==> src/rtl/reg_set_arbiter.sv <==
`default_nettype none
// ============================================================================
// reg_set_arbiter
// Round-robin arbitration of two valid/ready write requesters onto a pair of
// storage registers. A capture cycle is followed by a commit cycle.
// Optional requester locking is enabled with ARB_LOCK_EN.
// Revision: 1.0
// ============================================================================
module reg_set_arbiter #(
  parameter int DATA_W = 8
) (
  input  logic              clk,
  input  logic              rst,
  input  logic              req0_valid,
  input  logic              req0_addr,
  input  logic [DATA_W-1:0] req0_data,
  output logic              req0_ready,
  input  logic              req1_valid,
  input  logic              req1_addr,
  input  logic [DATA_W-1:0] req1_data,
  output logic              req1_ready,
`ifdef ARB_LOCK_EN
  input  logic              req0_lock,
  input  logic              req1_lock,
`endif
  output logic [DATA_W-1:0] q0,
  output logic [DATA_W-1:0] q1,
  output logic              wr_done,
  output logic              wr_src
);

  typedef enum logic [0:0] {
    S_IDLE  = 1'b0,
    S_WRITE = 1'b1
  } state_t;

  state_t            r_state;
  state_t            w_state_nxt;
  logic              r_ptr;
  logic              r_hold_addr;
  logic [DATA_W-1:0] r_hold_data;
  logic              r_hold_src;

  logic              w_gnt0;
  logic              w_gnt1;
  logic              w_xfer;
  logic              w_win;
  logic              w_lock;
  logic              w_owner;
  logic              w_own_active;

`ifdef ARB_LOCK_EN
  logic r_owned;
  logic r_owner;

  assign w_owner      = r_owner;
  // Ownership only blocks the other side while the owner is still asking.
  assign w_own_active = r_owned && (r_owner ? req1_valid : req0_valid);
  assign w_lock       = w_win ? req1_lock : req0_lock;

  always_ff @(posedge clk) begin
    if (rst) begin
      r_owned <= 1'b0;
      r_owner <= 1'b0;
    end else if (r_state == S_IDLE) begin
      if (w_xfer) begin
        r_owned <= w_lock;
        r_owner <= w_win;
      end else if (r_owned && !w_own_active) begin
        r_owned <= 1'b0;
      end
    end
  end
`else
  assign w_owner      = 1'b0;
  assign w_own_active = 1'b0;
  assign w_lock       = 1'b0;
`endif

  assign w_xfer     = w_gnt0 | w_gnt1;
  assign w_win      = w_gnt1;
  assign req0_ready = w_gnt0;
  assign req1_ready = w_gnt1;

  always_comb begin
    w_gnt0      = 1'b0;
    w_gnt1      = 1'b0;
    w_state_nxt = r_state;
    if (!rst) begin
      case (r_state)
        S_IDLE: begin
          if (w_own_active) begin
            w_gnt0 = !w_owner;
            w_gnt1 = w_owner;
          end else if (req0_valid && req1_valid) begin
            w_gnt0 = !r_ptr;
            w_gnt1 = r_ptr;
          end else begin
            w_gnt0 = req0_valid;
            w_gnt1 = req1_valid;
          end
          if (w_gnt0 || w_gnt1) begin
            w_state_nxt = S_WRITE;
          end
        end
        S_WRITE: begin
          w_state_nxt = S_IDLE;
        end
        default: begin
          w_state_nxt = S_IDLE;
        end
      endcase
    end
  end

  always_ff @(posedge clk) begin
    if (rst) begin
      r_state <= S_IDLE;
    end else begin
      r_state <= w_state_nxt;
    end
  end

  always_ff @(posedge clk) begin
    if (rst) begin
      r_ptr       <= 1'b0;
      r_hold_addr <= 1'b0;
      r_hold_data <= '0;
      r_hold_src  <= 1'b0;
      q0          <= '0;
      q1          <= '0;
      wr_done     <= 1'b0;
      wr_src      <= 1'b0;
    end else begin
      wr_done <= 1'b0;
      case (r_state)
        S_IDLE: begin
          if (w_xfer) begin
            r_hold_addr <= w_win ? req1_addr : req0_addr;
            r_hold_data <= w_win ? req1_data : req0_data;
            r_hold_src  <= w_win;
            // A locked transfer keeps priority where it is.
            if (!w_lock) begin
              r_ptr <= ~w_win;
            end
          end
        end
        S_WRITE: begin
          if (r_hold_addr) begin
            q1 <= r_hold_data;
          end else begin
            q0 <= r_hold_data;
          end
          wr_done <= 1'b1;
          wr_src  <= r_hold_src;
        end
        default: begin
          wr_done <= 1'b0;
        end
      endcase
    end
  end

endmodule
`default_nettype wire

==> config.mk <==
export PLATFORM = asap7
export DESIGN_NAME = reg_set_arbiter
export DESIGN_NICKNAME = d
export VERILOG_FILES = /design/src/rtl/reg_set_arbiter.sv
export SDC_FILE = /design/constraint.sdc
export NUM_CORES = 1
export LEC_CHECK = 0
export CAP_MARGIN = 20
export CORE_MARGIN = 1
export CORE_UTILIZATION = 65
export CORNER = BC
export CTS_BUF_LIST = BUFx8_ASAP7_75t_R
export DETAILED_ROUTE_END_ITERATION = 8
export DONT_BUFFER_PORTS = 1
export HOLD_SLACK_MARGIN = 3.0
export PLACE_DENSITY = 0.84
export RECOVER_POWER = 25
export SYNTH_ARGS = -nofsm -noshare
export SYNTH_HDL_FRONTEND = slang
export SYNTH_SLANG_ARGS = --single-unit
==> constraint.sdc <==
# times in ps, capacitances in fF
create_clock -name clk -period 340 [get_ports clk]
set_input_delay 68 -clock clk [delete_from_list [all_inputs] [get_ports clk]]
set_output_delay 68 -clock clk [all_outputs]
set_load 5 [all_outputs]
Yosys cells after proc, flatten, opt, wreduce, memory -nomap -nowiden
Cells that the tools add are included.

Flip-flop bits (word level): 30. Input port bits: 22. Output and inout port bits: 20. Logic and storage cells: 34.

Muxes and demuxes: 15. Bitwise logic cells: 4. Reduce and logical (&&, ||, !) cells: 6.

Operators with widths (number): 2-to-1 mux 1 bit (13); 2-to-1 mux 8 bit (1); AND reduction 2 bit (3); NOT 1 bit (3); one-hot mux 1 bit (2 select lines) (1); logical AND 1 bit (1); logical NOT 1 bit (1); logical OR 1 bit (1); OR 1 bit (1).

Logic depth before layout (Yosys ltp)
Gate-level depths: netlist of run 1.

Depth after elaboration: 8. Depth in mapped cells: 6. Gate-level depth less buffers: 4.

Least setup slack after synthesis of run 1
OpenSTA, ideal clock, no wires.

Path kind: input port to output port. Start: in rst. End: out req1_ready. Data arrival time: 152.3 ps. Required time: 272.0 ps. Setup slack: 119.7 ps. Cell stages on the path: 4. Buffers on the path: 1. Cell sequence: AO21x1 -> OR3x1 -> BUFx2 -> INVx1.

Word-level cells in the longest chain between the ends: 1.

RTL lines: start: declaration (RTL line 13) `input logic rst,`; 2-to-1 mux 1 bit (RTL line 89) `if (!rst) begin`; end: declaration (RTL line 21) `output logic req1_ready,`.

Every way passes these cells.

Worst setup path after layout of run 1
Start: reg r_state. End: out req1_ready.

Word-level cells in the longest chain between the ends: 2.

RTL lines: start: declaration (RTL line 37) `state_t r_state;`; start signal: assignment (RTL line 120) `r_state <= w_state_nxt;`; 2-to-1 mux 1 bit (RTL line 90) `case (r_state)`; 2-to-1 mux 1 bit (RTL line 89).

Every way passes these cells.

==> flow_metrics.py, run 1 <==
metrics = {
    "floorplan": {
        "die_h_um": 7.51,
        "core-area_um2": 29.5,
        "chipWidth_um": 7.51,
        "die_area_um2": 56.3,
        "io_pins": 42,
        "std_cell_rows": 20,
        "initial_core_util": 0.669,
    },
    "clock_network": {
        "ctsResizeCount": 0,
        "cts_buffers": 5,
        "path_clk_slew_ps": 11,
        "clk_path_buf_depth": 2,
        "clk_latency_ps": 35,
        "clockRootBuffer": "BUFx8",
        "htree_levels": 2,
        "cts.sinks": 30,
        "cts-hold-fix-buffers": 0,
        "cts_tree": "built",
        "post-cts-setup-buffer-count": 0,
    },
    "global_route": {
        "grt_first_pass_wirelength_um": 546,
        "grt.overflow.total": 0,
        "grt_start_max_net_pins": 23,
        "first_global_vias": 1165,
        "grtUsageTotal": 0.0754,
    },
    "sta": {
        "tns_ps": 0,
        "finalMaxSlewViolations": 0,
        "hold-worst-slack_ps": 27.8,
        "period_needed_ps": 285,
        "finalHoldViolCount": 0,
        "rsz0062_at_grt": "false",
        "fmax_mhz": 3510,
        "tightest_slew_ps": 96.9,
        "skew_ps": 1.57,
        "relSlewSlack": 0.697,
        "fin_crit_sh": 0.837,
        "setup_viol": 0,
    },
    "outcome": {
        "outcome": "completed",
    },
    "routing": {
        "m2Wirelength_um": 127,
        "wl_m3_um": 148,
        "ant_nets": 0,
        "num_vias": 1258,
        "m4_length_um": 38,
        "drt-initial-drc-count": 55,
        "drtPass1Iterations": 2,
        "routed_via_density": 6.59,
        "wl_um": 330,
        "remaining_drc_errors": 0,
        "wl_per_cell_um": 1.73,
    },
    "job": {
        "cap_viol_max_count": 0,
    },
    "synth": {
        "yosysUniqueCellTypes": 20,
        "syn_area_um2": 19.7,
        "netlist_instances": 153,
        "ys_ff_latch": 30,
        "yosys_warnings": 1,
        "syn_nets": 175,
        "async_flop_share": 0,
        "synth_ff_type": "DFFHQNx1",
        "yosysSeqAreaShare": 0.444,
        "avgSynthCellArea_um2": 0.129,
    },
    "layout": {
        "num_antenna_cells": 0,
        "num-nets-final": 173,
        "drive_gt1_frac": 0.278,
        "synthToLayoutAreaGrowth_pct": 6.14,
    },
    "placed_design": {
        "portBuffers": 0,
        "place_congestion": 0.514,
        "dp_hpwl_um": 251,
    },
    "setup_path": {
        "cp_num_buf_inv": 2,
        "path_common_cell": "INVx1",
        "cp_max_fo": 13,
        "cpLargestDelayFamily": "buffers and inverters",
        "cp_slowest_cell": "OR3x1",
        "critPathCaptureType": "output pin",
        "cp.arrival_ps": 217,
        "crit_path_max_incr_delay_ps": 58,
        "cp.required_ps": 272,
        "critPathKind": "register to output pin",
        "cp_cell_sequence": "INVx1 > OR3x1 > INVx1",
        "critical_path.startpoint_type": "register",
    },
    "worst_hold_path": {
        "hold_class": "primary input to register",
    },
    "power": {
        "p_leak_nw": 12.1,
        "p_total_w": 0.000313,
        "ir_drop_mv": 9.27,
        "p_per_area_mw_per_mm2": 14900,
    },
}
layer usage:
metal / vias to the layer above / track usage / share of wire
M6: 0 / 0 / 0
M4: 24 / 0.0479 / 0.12
M7: - / 0 / 0
M5: 0 / 0.0326 / 0.048
M2: 656 / 0.159 / 0.38
M3: 86 / 0.134 / 0.45
M1: 492 / - / -
cell usage after synthesis, types with 3 or more instances:
cell | count | area [µm²]
AND3x1 | 3 | 0.262
AO21x1 | 9 | 0.787
BUFx2 | 7 | 0.510
DFFHQNx1 | 30 | 8.75
INVx1 | 40 | 1.75
NAND2x1 | 16 | 1.40
NOR2x1 | 3 | 0.262
NOR2x2 | 5 | 0.729
OA211x2 | 19 | 2.22
OA21x2 | 3 | 0.306
OA222x2 | 6 | 1.05
OAI22x1 | 4 | 0.583
cell usage in the layout, fill, tap and decap left out:
cell type / n
INVx1: 42
DFFHQNx1: 30
OA211x2: 19
NAND2x1: 16
AO21x1: 9
OA222x2: 6
NOR2x2: 5
BUFx8: 5
OAI22x1: 4
NOR2x1: 3
AND3x1: 3
OA21x2: 3
OR3x1: 1
INVx4: 1
AND2x2: 1
AO211x2: 1
OR2x2: 1
OAI21x1: 1
where the power goes:
group / total (W) / switching, W / internal (W)
Sequential: 0.000153 / 0.00000642 / 0.000146
Combinational: 0.0000470 / 0.0000278 / 0.0000192
Clock: 0.000113 / 0.0000452 / 0.0000677
Total: 0.000313 / 0.0000794 / 0.000233
worst paths after layout:
| kind | startpoint | to | slack, ps | depth (start not counted) |
|---|---|---|---|---|
| min | rst | r_hold_data[7]$_SDFFE_PP0P_ | 28 | 1 |
| max reg2reg | r_state$_SDFF_PP0_ | r_hold_data[7]$_SDFFE_PP0P_ | 144 | 4 |
| min reg2reg | r_hold_src$_SDFFE_PP0P_ | r_hold_src$_SDFFE_PP0P_ | 37 | 1 |
| max | r_state$_SDFF_PP0_ | req1_ready | 55 | 3 |
through the flow:
step	setup slack, ps	instances	utilization	cell area [µm²]
2_1_floorplan	120	153	-	19.7
3_3_place_gp	101	184	0.678	20.0
5_1_grt	50.7	191	0.710	20.9
6_report	55.3	191	0.710	20.9
3_5_place_dp	96.7	184	0.678	20.0
4_1_cts	58.2	191	0.710	20.9
area by class of cell:
cell class                 instances  area (µm²)
fill                             143        8.53
clock inverter                     2      0.0875
tap                               40        1.17
inverter                          41        1.84
clock buffer                       5       0.875
multi-input combinational         73        8.21
sequential                        30        8.75
flip-flops by register name (all words and copies together) (netlist names):
signal       cells
r_hold_data      8
q1               8
r_hold_src       1
wr_src           1
q0               8
r_ptr            1
r_state          1
wr_done          1
r_hold_addr      1
cells by family (layout without fill, tap and decap cells):
logic type | Yosys count | after routing | share of synthesized area
buffers and inverters | 50 | 48 | 0.140
AO/OA/AOI/OAI | 43 | 43 | 0.268
AND/OR/NAND/NOR | 30 | 30 | 0.148
flip-flops | 30 | 30 | 0.444
No activity file was read; power rests on OpenSTA's default activity.
==> inputs of run 2 (changes only) <==
--- a/config.mk
+++ b/config.mk
@@ -7,13 +7,13 @@
 export LEC_CHECK = 0
 export CAP_MARGIN = 20
 export CORE_MARGIN = 1
-export CORE_UTILIZATION = 65
+export CORE_UTILIZATION = 58
 export CORNER = BC
 export CTS_BUF_LIST = BUFx8_ASAP7_75t_R
 export DETAILED_ROUTE_END_ITERATION = 8
 export DONT_BUFFER_PORTS = 1
 export HOLD_SLACK_MARGIN = 3.0
-export PLACE_DENSITY = 0.84
+export PLACE_DENSITY = 0.79
 export RECOVER_POWER = 25
 export SYNTH_ARGS = -nofsm -noshare
 export SYNTH_HDL_FRONTEND = slang
==> constraint.sdc (replaced) <==
# times in ps, capacitances in fF
create_clock -name clk -period 260 [get_ports clk]
set_input_delay 52 -clock clk [delete_from_list [all_inputs] [get_ports clk]]
set_output_delay 52 -clock clk [all_outputs]
set_load 5 [all_outputs]
==> run 2 against run 1 <==
  * Sequential power increased by 31%
  * Die area is 8.8% higher
  * Worst hold slack got worse by 15 ps
  * First-iteration DRC count fell by 78%
  * Clock skew up 0.11 ps
  * Total power rose by 30%
  * Critical path depth fell by 1
  * Via count is 1.7% lower
  * Count of clock-buffer cells in the layout did not move
  * Routed wire length fell by 3.0%
  * Clock power rose by 29%
==> flow_metrics.py, run 2 (same netlist as run 1, synthesis figures left out) <==
metrics = {
    "outcome": {
        "outcome": "completed",
    },
    "setup_path": {
        "cp.required_ps": 208,
        "r2r_cells": 3,
        "critPathCaptureType": "output pin",
        "critPathKind": "register to output pin",
        "cp.arrival_ps": 146,
        "cp_num_buf_inv": 0,
        "cp_cell_sequence": "OA211x2 > AND2x2",
        "cp_max_fo": 5,
        "crit_path_max_incr_delay_ps": 48,
        "rr_endpoint": "q1[2]$_SDFFE_PP0P_",
        "cp_slowest_cell": "DFFHQNx1",
        "r2r_slack_ps": 90,
        "critical_path.startpoint_type": "register",
        "crit-reg2reg-launch": "r_hold_addr$_SDFFE_PP0P_",
        "cpLargestDelayFamily": "flip-flops",
    },
    "floorplan": {
        "chipWidth_um": 7.83,
        "die_area_um2": 61.3,
        "core-area_um2": 32.8,
        "io_pins": 42,
        "die_h_um": 7.83,
        "initial_core_util": 0.602,
        "std_cell_rows": 21,
    },
    "routing": {
        "m2Wirelength_um": 116,
        "ant_nets": 0,
        "wl_m3_um": 137,
        "wl_um": 320,
        "drtPass1Iterations": 2,
        "drt-initial-drc-count": 12,
        "remaining_drc_errors": 0,
        "num_vias": 1236,
        "wl_per_cell_um": 1.64,
        "m4_length_um": 46,
        "routed_via_density": 6.34,
    },
    "clock_network": {
        "cts.sinks": 30,
        "clockRootBuffer": "BUFx8",
        "htree_levels": 2,
        "ctsResizeCount": 0,
        "clk_path_buf_depth": 2,
        "path_clk_slew_ps": 9,
        "cts_tree": "built",
        "post-cts-setup-buffer-count": 0,
        "cts_buffers": 5,
        "cts-hold-fix-buffers": 0,
        "clk_latency_ps": 35,
    },
    "sta": {
        "tns_ps": 0,
        "finalHoldViolCount": 0,
        "finalMaxSlewViolations": 0,
        "skew_ps": 1.68,
        "relSlewSlack": 0.710,
        "layout_setup_ws_ps": 61.8,
        "tightest_slew_ps": 92.9,
        "setup_viol": 0,
        "fin_crit_sh": 0.762,
        "rsz0062_at_grt": "false",
        "period_needed_ps": 198,
        "fmax_mhz": 5050,
    },
    "layout": {
        "synthToLayoutAreaGrowth_pct": 7.25,
        "regArea_um2": 8.75,
        "reg_top3": "q0 x8, q1 x8, r_hold_data x8",
        "final_cells": 195,
        "final_area_um2": 21.1,
        "layout_commonest_cell": "INVx1",
        "fillers": 172,
        "num_antenna_cells": 0,
        "multi_input_comb_area_um2": 8.21,
        "layout_common_cells": "INVx1, DFFHQNx1, OA211x2",
        "num-nets-final": 175,
        "drive_gt1_frac": 0.288,
    },
    "power": {
        "p_per_area_mw_per_mm2": 19300,
        "ir_drop_mv": 12.7,
        "p_leak_nw": 12.2,
    },
    "placed_design": {
        "place_inst": 188,
        "place_area_um2": 20.2,
        "place_ws_ps": 88.1,
        "place_congestion": 0.507,
        "dp_hpwl_um": 255,
        "portBuffers": 0,
    },
    "worst_hold_path": {
        "hold_end": "r_hold_data[7]$_SDFFE_PP0P_",
        "hold_class": "primary input to register",
        "holdPathStages": 1,
        "hp-start": "rst",
    },
    "global_route": {
        "first_global_vias": 1201,
        "grtUsageTotal": 0.0691,
        "grt_first_pass_wirelength_um": 528,
        "grt.overflow.total": 0,
        "grt_start_max_net_pins": 23,
    },
    "job": {
        "cap_viol_max_count": 0,
    },
}
run 2: area by class of cell:
class | instances | area share
Sequential cell | 30 | 0.414
Tap cell | 42 | 0.0579
Multi-Input combinational cell | 73 | 0.388
Inverter | 41 | 0.0869
Timing Repair Buffer | 2 | 0.00759
Clock buffer | 5 | 0.0414
Clock inverter | 2 | 0.00414
run 2: worst register-to-register path, delay by kind of cell, from the launching register on:
kind | cells | stage delay, ps
compound gates | 1 | 22
flops | 1 | 62
simple gates | 2 | 77
run 2: where the power goes:
part | total [W] | switching (W) | leakage [nW] | internal, W
clock | 0.000146 | 0.0000574 | 0.794 | 0.0000885
sequential | 0.000200 | 0.00000850 | 4.89 | 0.000191
combinational | 0.0000620 | 0.0000363 | 6.57 | 0.0000257
run 2: how the worst max path moves through the flow:
stage / from / end / slack, ps / cells past startpoint
detailed placement: r_hold_addr$_SDFFE_PP0P_ / q1[0]$_SDFFE_PP0P_ / 88 / 3
global placement: rst / req0_ready / 90 / 3
CTS: r_state$_SDFF_PP0_ / req0_ready / 62 / 2
global route: r_state$_SDFF_PP0_ / req0_ready / 59 / 2
floorplan: rst / req1_ready / 72 / 4
finish: r_state$_SDFF_PP0_ / req0_ready / 62 / 2
run 2: metrics by stage:
stage | hold slack (ps) | utilization | total power [W]
6_report | 13.0 | 0.645 | 0.000408
5_1_grt | 11.8 | 0.645 | 0.000417
3_5_place_dp | 36.7 | 0.616 | 0.000267
3_3_place_gp | 36.4 | 0.616 | 0.000266
2_1_floorplan | 35.4 | - | 0.000268
4_1_cts | 12.7 | 0.646 | 0.000409
run 2: routing by layer:
layer | part of all wire | global-route usage | up-vias
M7 | 0 | 0 | -
M6 | 0 | 0 | 0
M5 | 0.066 | 0.0310 | 0
M4 | 0.14 | 0.0479 | 27
M3 | 0.43 | 0.128 | 79
M2 | 0.36 | 0.137 | 634
M1 | - | - | 496
==> inputs of run 3 (changes only) <==
==> constraint.sdc (replaced) <==
# times in ps, capacitances in fF
create_clock -name clk -period 160 [get_ports clk]
set_input_delay 32 -clock clk [delete_from_list [all_inputs] [get_ports clk]]
set_output_delay 32 -clock clk [all_outputs]
set_load 5 [all_outputs]
==> run 3 against run 2 <==
  * Global-route usage rose by 0.61 points
  * Critical path type unchanged
  * Critical endpoint is now req1_ready
  * The run now ends with setup timing unresolved
  * Count of clock-buffer cells in the layout did not move
  * Critical path depth rose by 2
  * Worst setup slack lost 72 ps
  * Largest cell class unchanged
  * Cell count increased by 6.7%
  * Sequential share of layout area shrank 2.3 points
  * Design area is 6.0% higher
==> flow_metrics.py, run 3 (same netlist as run 1, synthesis figures left out) <==
metrics = {
    "sta": {
        "tightest_slew_ps": 40.6,
        "relSlewSlack": 0.873,
        "fin_crit_sh": 1.07,
        "finalHoldViolCount": 0,
        "skew_ps": 1.20,
        "rsz0062_at_grt": "true",
        "finalMaxSlewViolations": 0,
        "period_needed_ps": 171,
        "fmax_mhz": 5860,
        "setup_viol": 2,
        "layout_setup_ws_ps": -10.6,
    },
    "placed_design": {
        "place_congestion": 0.503,
        "place_ws_ps": 3.76,
        "dp_hpwl_um": 251,
        "portBuffers": 0,
        "place_inst": 192,
    },
    "global_route": {
        "grtUsageTotal": 0.0752,
        "grtUsagem3": 0.140,
        "grt.overflow.total": 0,
        "grt_use_m2": 0.142,
        "gr-usage-m4": 0.0514,
        "grt_busiest_layer": "M2",
        "first_global_vias": 1215,
        "grt_first_pass_wirelength_um": 550,
        "grt_start_max_net_pins": 23,
    },
    "routing": {
        "drtPass1Iterations": 2,
        "wl_um": 350,
        "routed_via_density": 6.33,
        "m2Wirelength_um": 122,
        "m4_length_um": 44,
        "remaining_drc_errors": 0,
        "num_vias": 1317,
        "ant_nets": 0,
        "wl_m3_um": 157,
        "wl_per_cell_um": 1.68,
        "drt-initial-drc-count": 10,
    },
    "power": {
        "power_frac_comb": 0.175,
        "p_clk_frac": 0.351,
        "swShare": 0.256,
        "p_leak_nw": 13.7,
        "internal_power_w": 0.000506,
        "power_switching_w": 0.000174,
        "ir_drop_mv": 17.6,
        "p_per_area_mw_per_mm2": 30300,
        "power_frac_seq": 0.473,
    },
    "setup_path": {
        "cp.required_ps": 128,
        "critPathKind": "register to output pin",
        "critPathLaunch": "r_ptr$_SDFFE_PP0P_",
        "cp_cell_sequence": "AO21x1 > OR3x1 > BUFx6f > INVx5",
        "cp_slowest_cell": "DFFHQNx1",
        "critPathCaptureType": "output pin",
        "crit_path_max_incr_delay_ps": 38,
        "r2r_cells": 5,
        "crit-reg2reg-launch": "r_state$_SDFF_PP0_",
        "critical_path.startpoint_type": "register",
        "rr_endpoint": "r_hold_addr$_SDFFE_PP0P_",
        "cp.arrival_ps": 139,
        "r2r_slack_ps": 4,
        "cp_max_fo": 2,
    },
    "layout": {
        "num-nets-final": 188,
        "synthToLayoutAreaGrowth_pct": 13.7,
        "num_antenna_cells": 0,
        "layout_common_cells": "INVx1, DFFHQNx1, OA211x2",
        "layout_commonest_cell": "INVx1",
        "reg_top3": "q0 x8, q1 x8, r_hold_data x8",
        "final_cells": 208,
        "drive_gt1_frac": 0.349,
    },
    "clock_network": {
        "clk_latency_ps": 35,
        "cts_buffers": 5,
        "clockRootBuffer": "BUFx8",
        "htree_levels": 2,
        "clk_path_buf_depth": 2,
        "cts.sinks": 30,
        "path_clk_slew_ps": 10,
        "cts_tree": "built",
    },
    "floorplan": {
        "io_pins": 42,
        "core-area_um2": 32.8,
        "chipWidth_um": 7.83,
        "std_cell_rows": 21,
        "die_h_um": 7.83,
        "initial_core_util": 0.602,
        "die_area_um2": 61.3,
    },
    "outcome": {
        "failed_checks": "setup timing",
        "outcome": "complete, but fails checks",
    },
    "worst_hold_path": {
        "hold_end": "r_hold_src$_SDFFE_PP0P_",
        "hold_class": "primary input to register",
        "holdPathStages": 2,
        "hp-start": "rst",
    },
    "job": {
        "cap_viol_max_count": 0,
    },
}
## run 3: worst max-delay path by stage
stage          cells past startpoint                          end
2_1_floorplan                      5  r_hold_data[0]$_SDFFE_PP0P_
3_3_place_gp                       4                   req1_ready
3_5_place_dp                       4                   req1_ready
4_1_cts                            3                   req0_ready
5_1_grt                            4                   req1_ready
6_report                           4                   req1_ready
## run 3: metrics by stage
stage / instance area, µm² / power, W / TNS (ps) / util / hold WS, ps
6_report: 22.4 / 0.000680 / -19.2 / 0.684 / 7.94
4_1_cts: 22.2 / 0.000680 / -21.7 / 0.679 / 7.56
3_3_place_gp: 20.6 / 0.000435 / 0 / 0.628 / 29.4
5_1_grt: 22.4 / 0.000696 / -25.2 / 0.684 / 7.03
2_1_floorplan: 19.7 / 0.000435 / 0 / - / 35.4
3_5_place_dp: 20.6 / 0.000437 / 0 / 0.628 / 29.2
## run 3: area by class of cell
| type | instances | area (µm²) |
|---|---|---|
| clock buffer | 5 | 0.875 |
| tap | 42 | 1.22 |
| sequential | 30 | 8.75 |
| multi-input combinational | 73 | 8.27 |
| timing repair buffer | 15 | 1.31 |
| inverter | 41 | 1.90 |
| fill | 164 | 10.4 |
| clock inverter | 2 | 0.0875 |
## run 3: timing repair
action / in CTS / in global routing
setup buffers: 3 / 2
setup endpoints to repair: 2 / 7
gates resized for setup: 5 / 0
endpoints found under the hold margin: 8 / 0
cloned: 0 / 0
pin swaps: 4 / 4
hold buffers: 4 / 0
## run 3: routing by layer
metal | vias up | share of wire
M1 | 522 | -
M4 | 25 | 0.13
M2 | 686 | 0.35
M3 | 84 | 0.45
M5 | 0 | 0.071
M7 | - | 0
M6 | 0 | 0
## run 3: critical path: cells and delay by family, from the launching register on
family	cells	cell delay [ps]
AND/OR/NAND/NOR	1	25
buffers and inverters	2	23
flip-flops	1	38
AO/OA/AOI/OAI	1	17
## run 3: power groups by stage
stage,Combinational [W],Clock (W),Sequential [W]
CTS,0.000117,0.000241,0.000322
detailed placement,0.000107,0,0.000330
floorplan,0.000106,0,0.000329
finish,0.000119,0.000239,0.000322
global route,0.000123,0.000251,0.000323
global placement,0.000105,0,0.000330
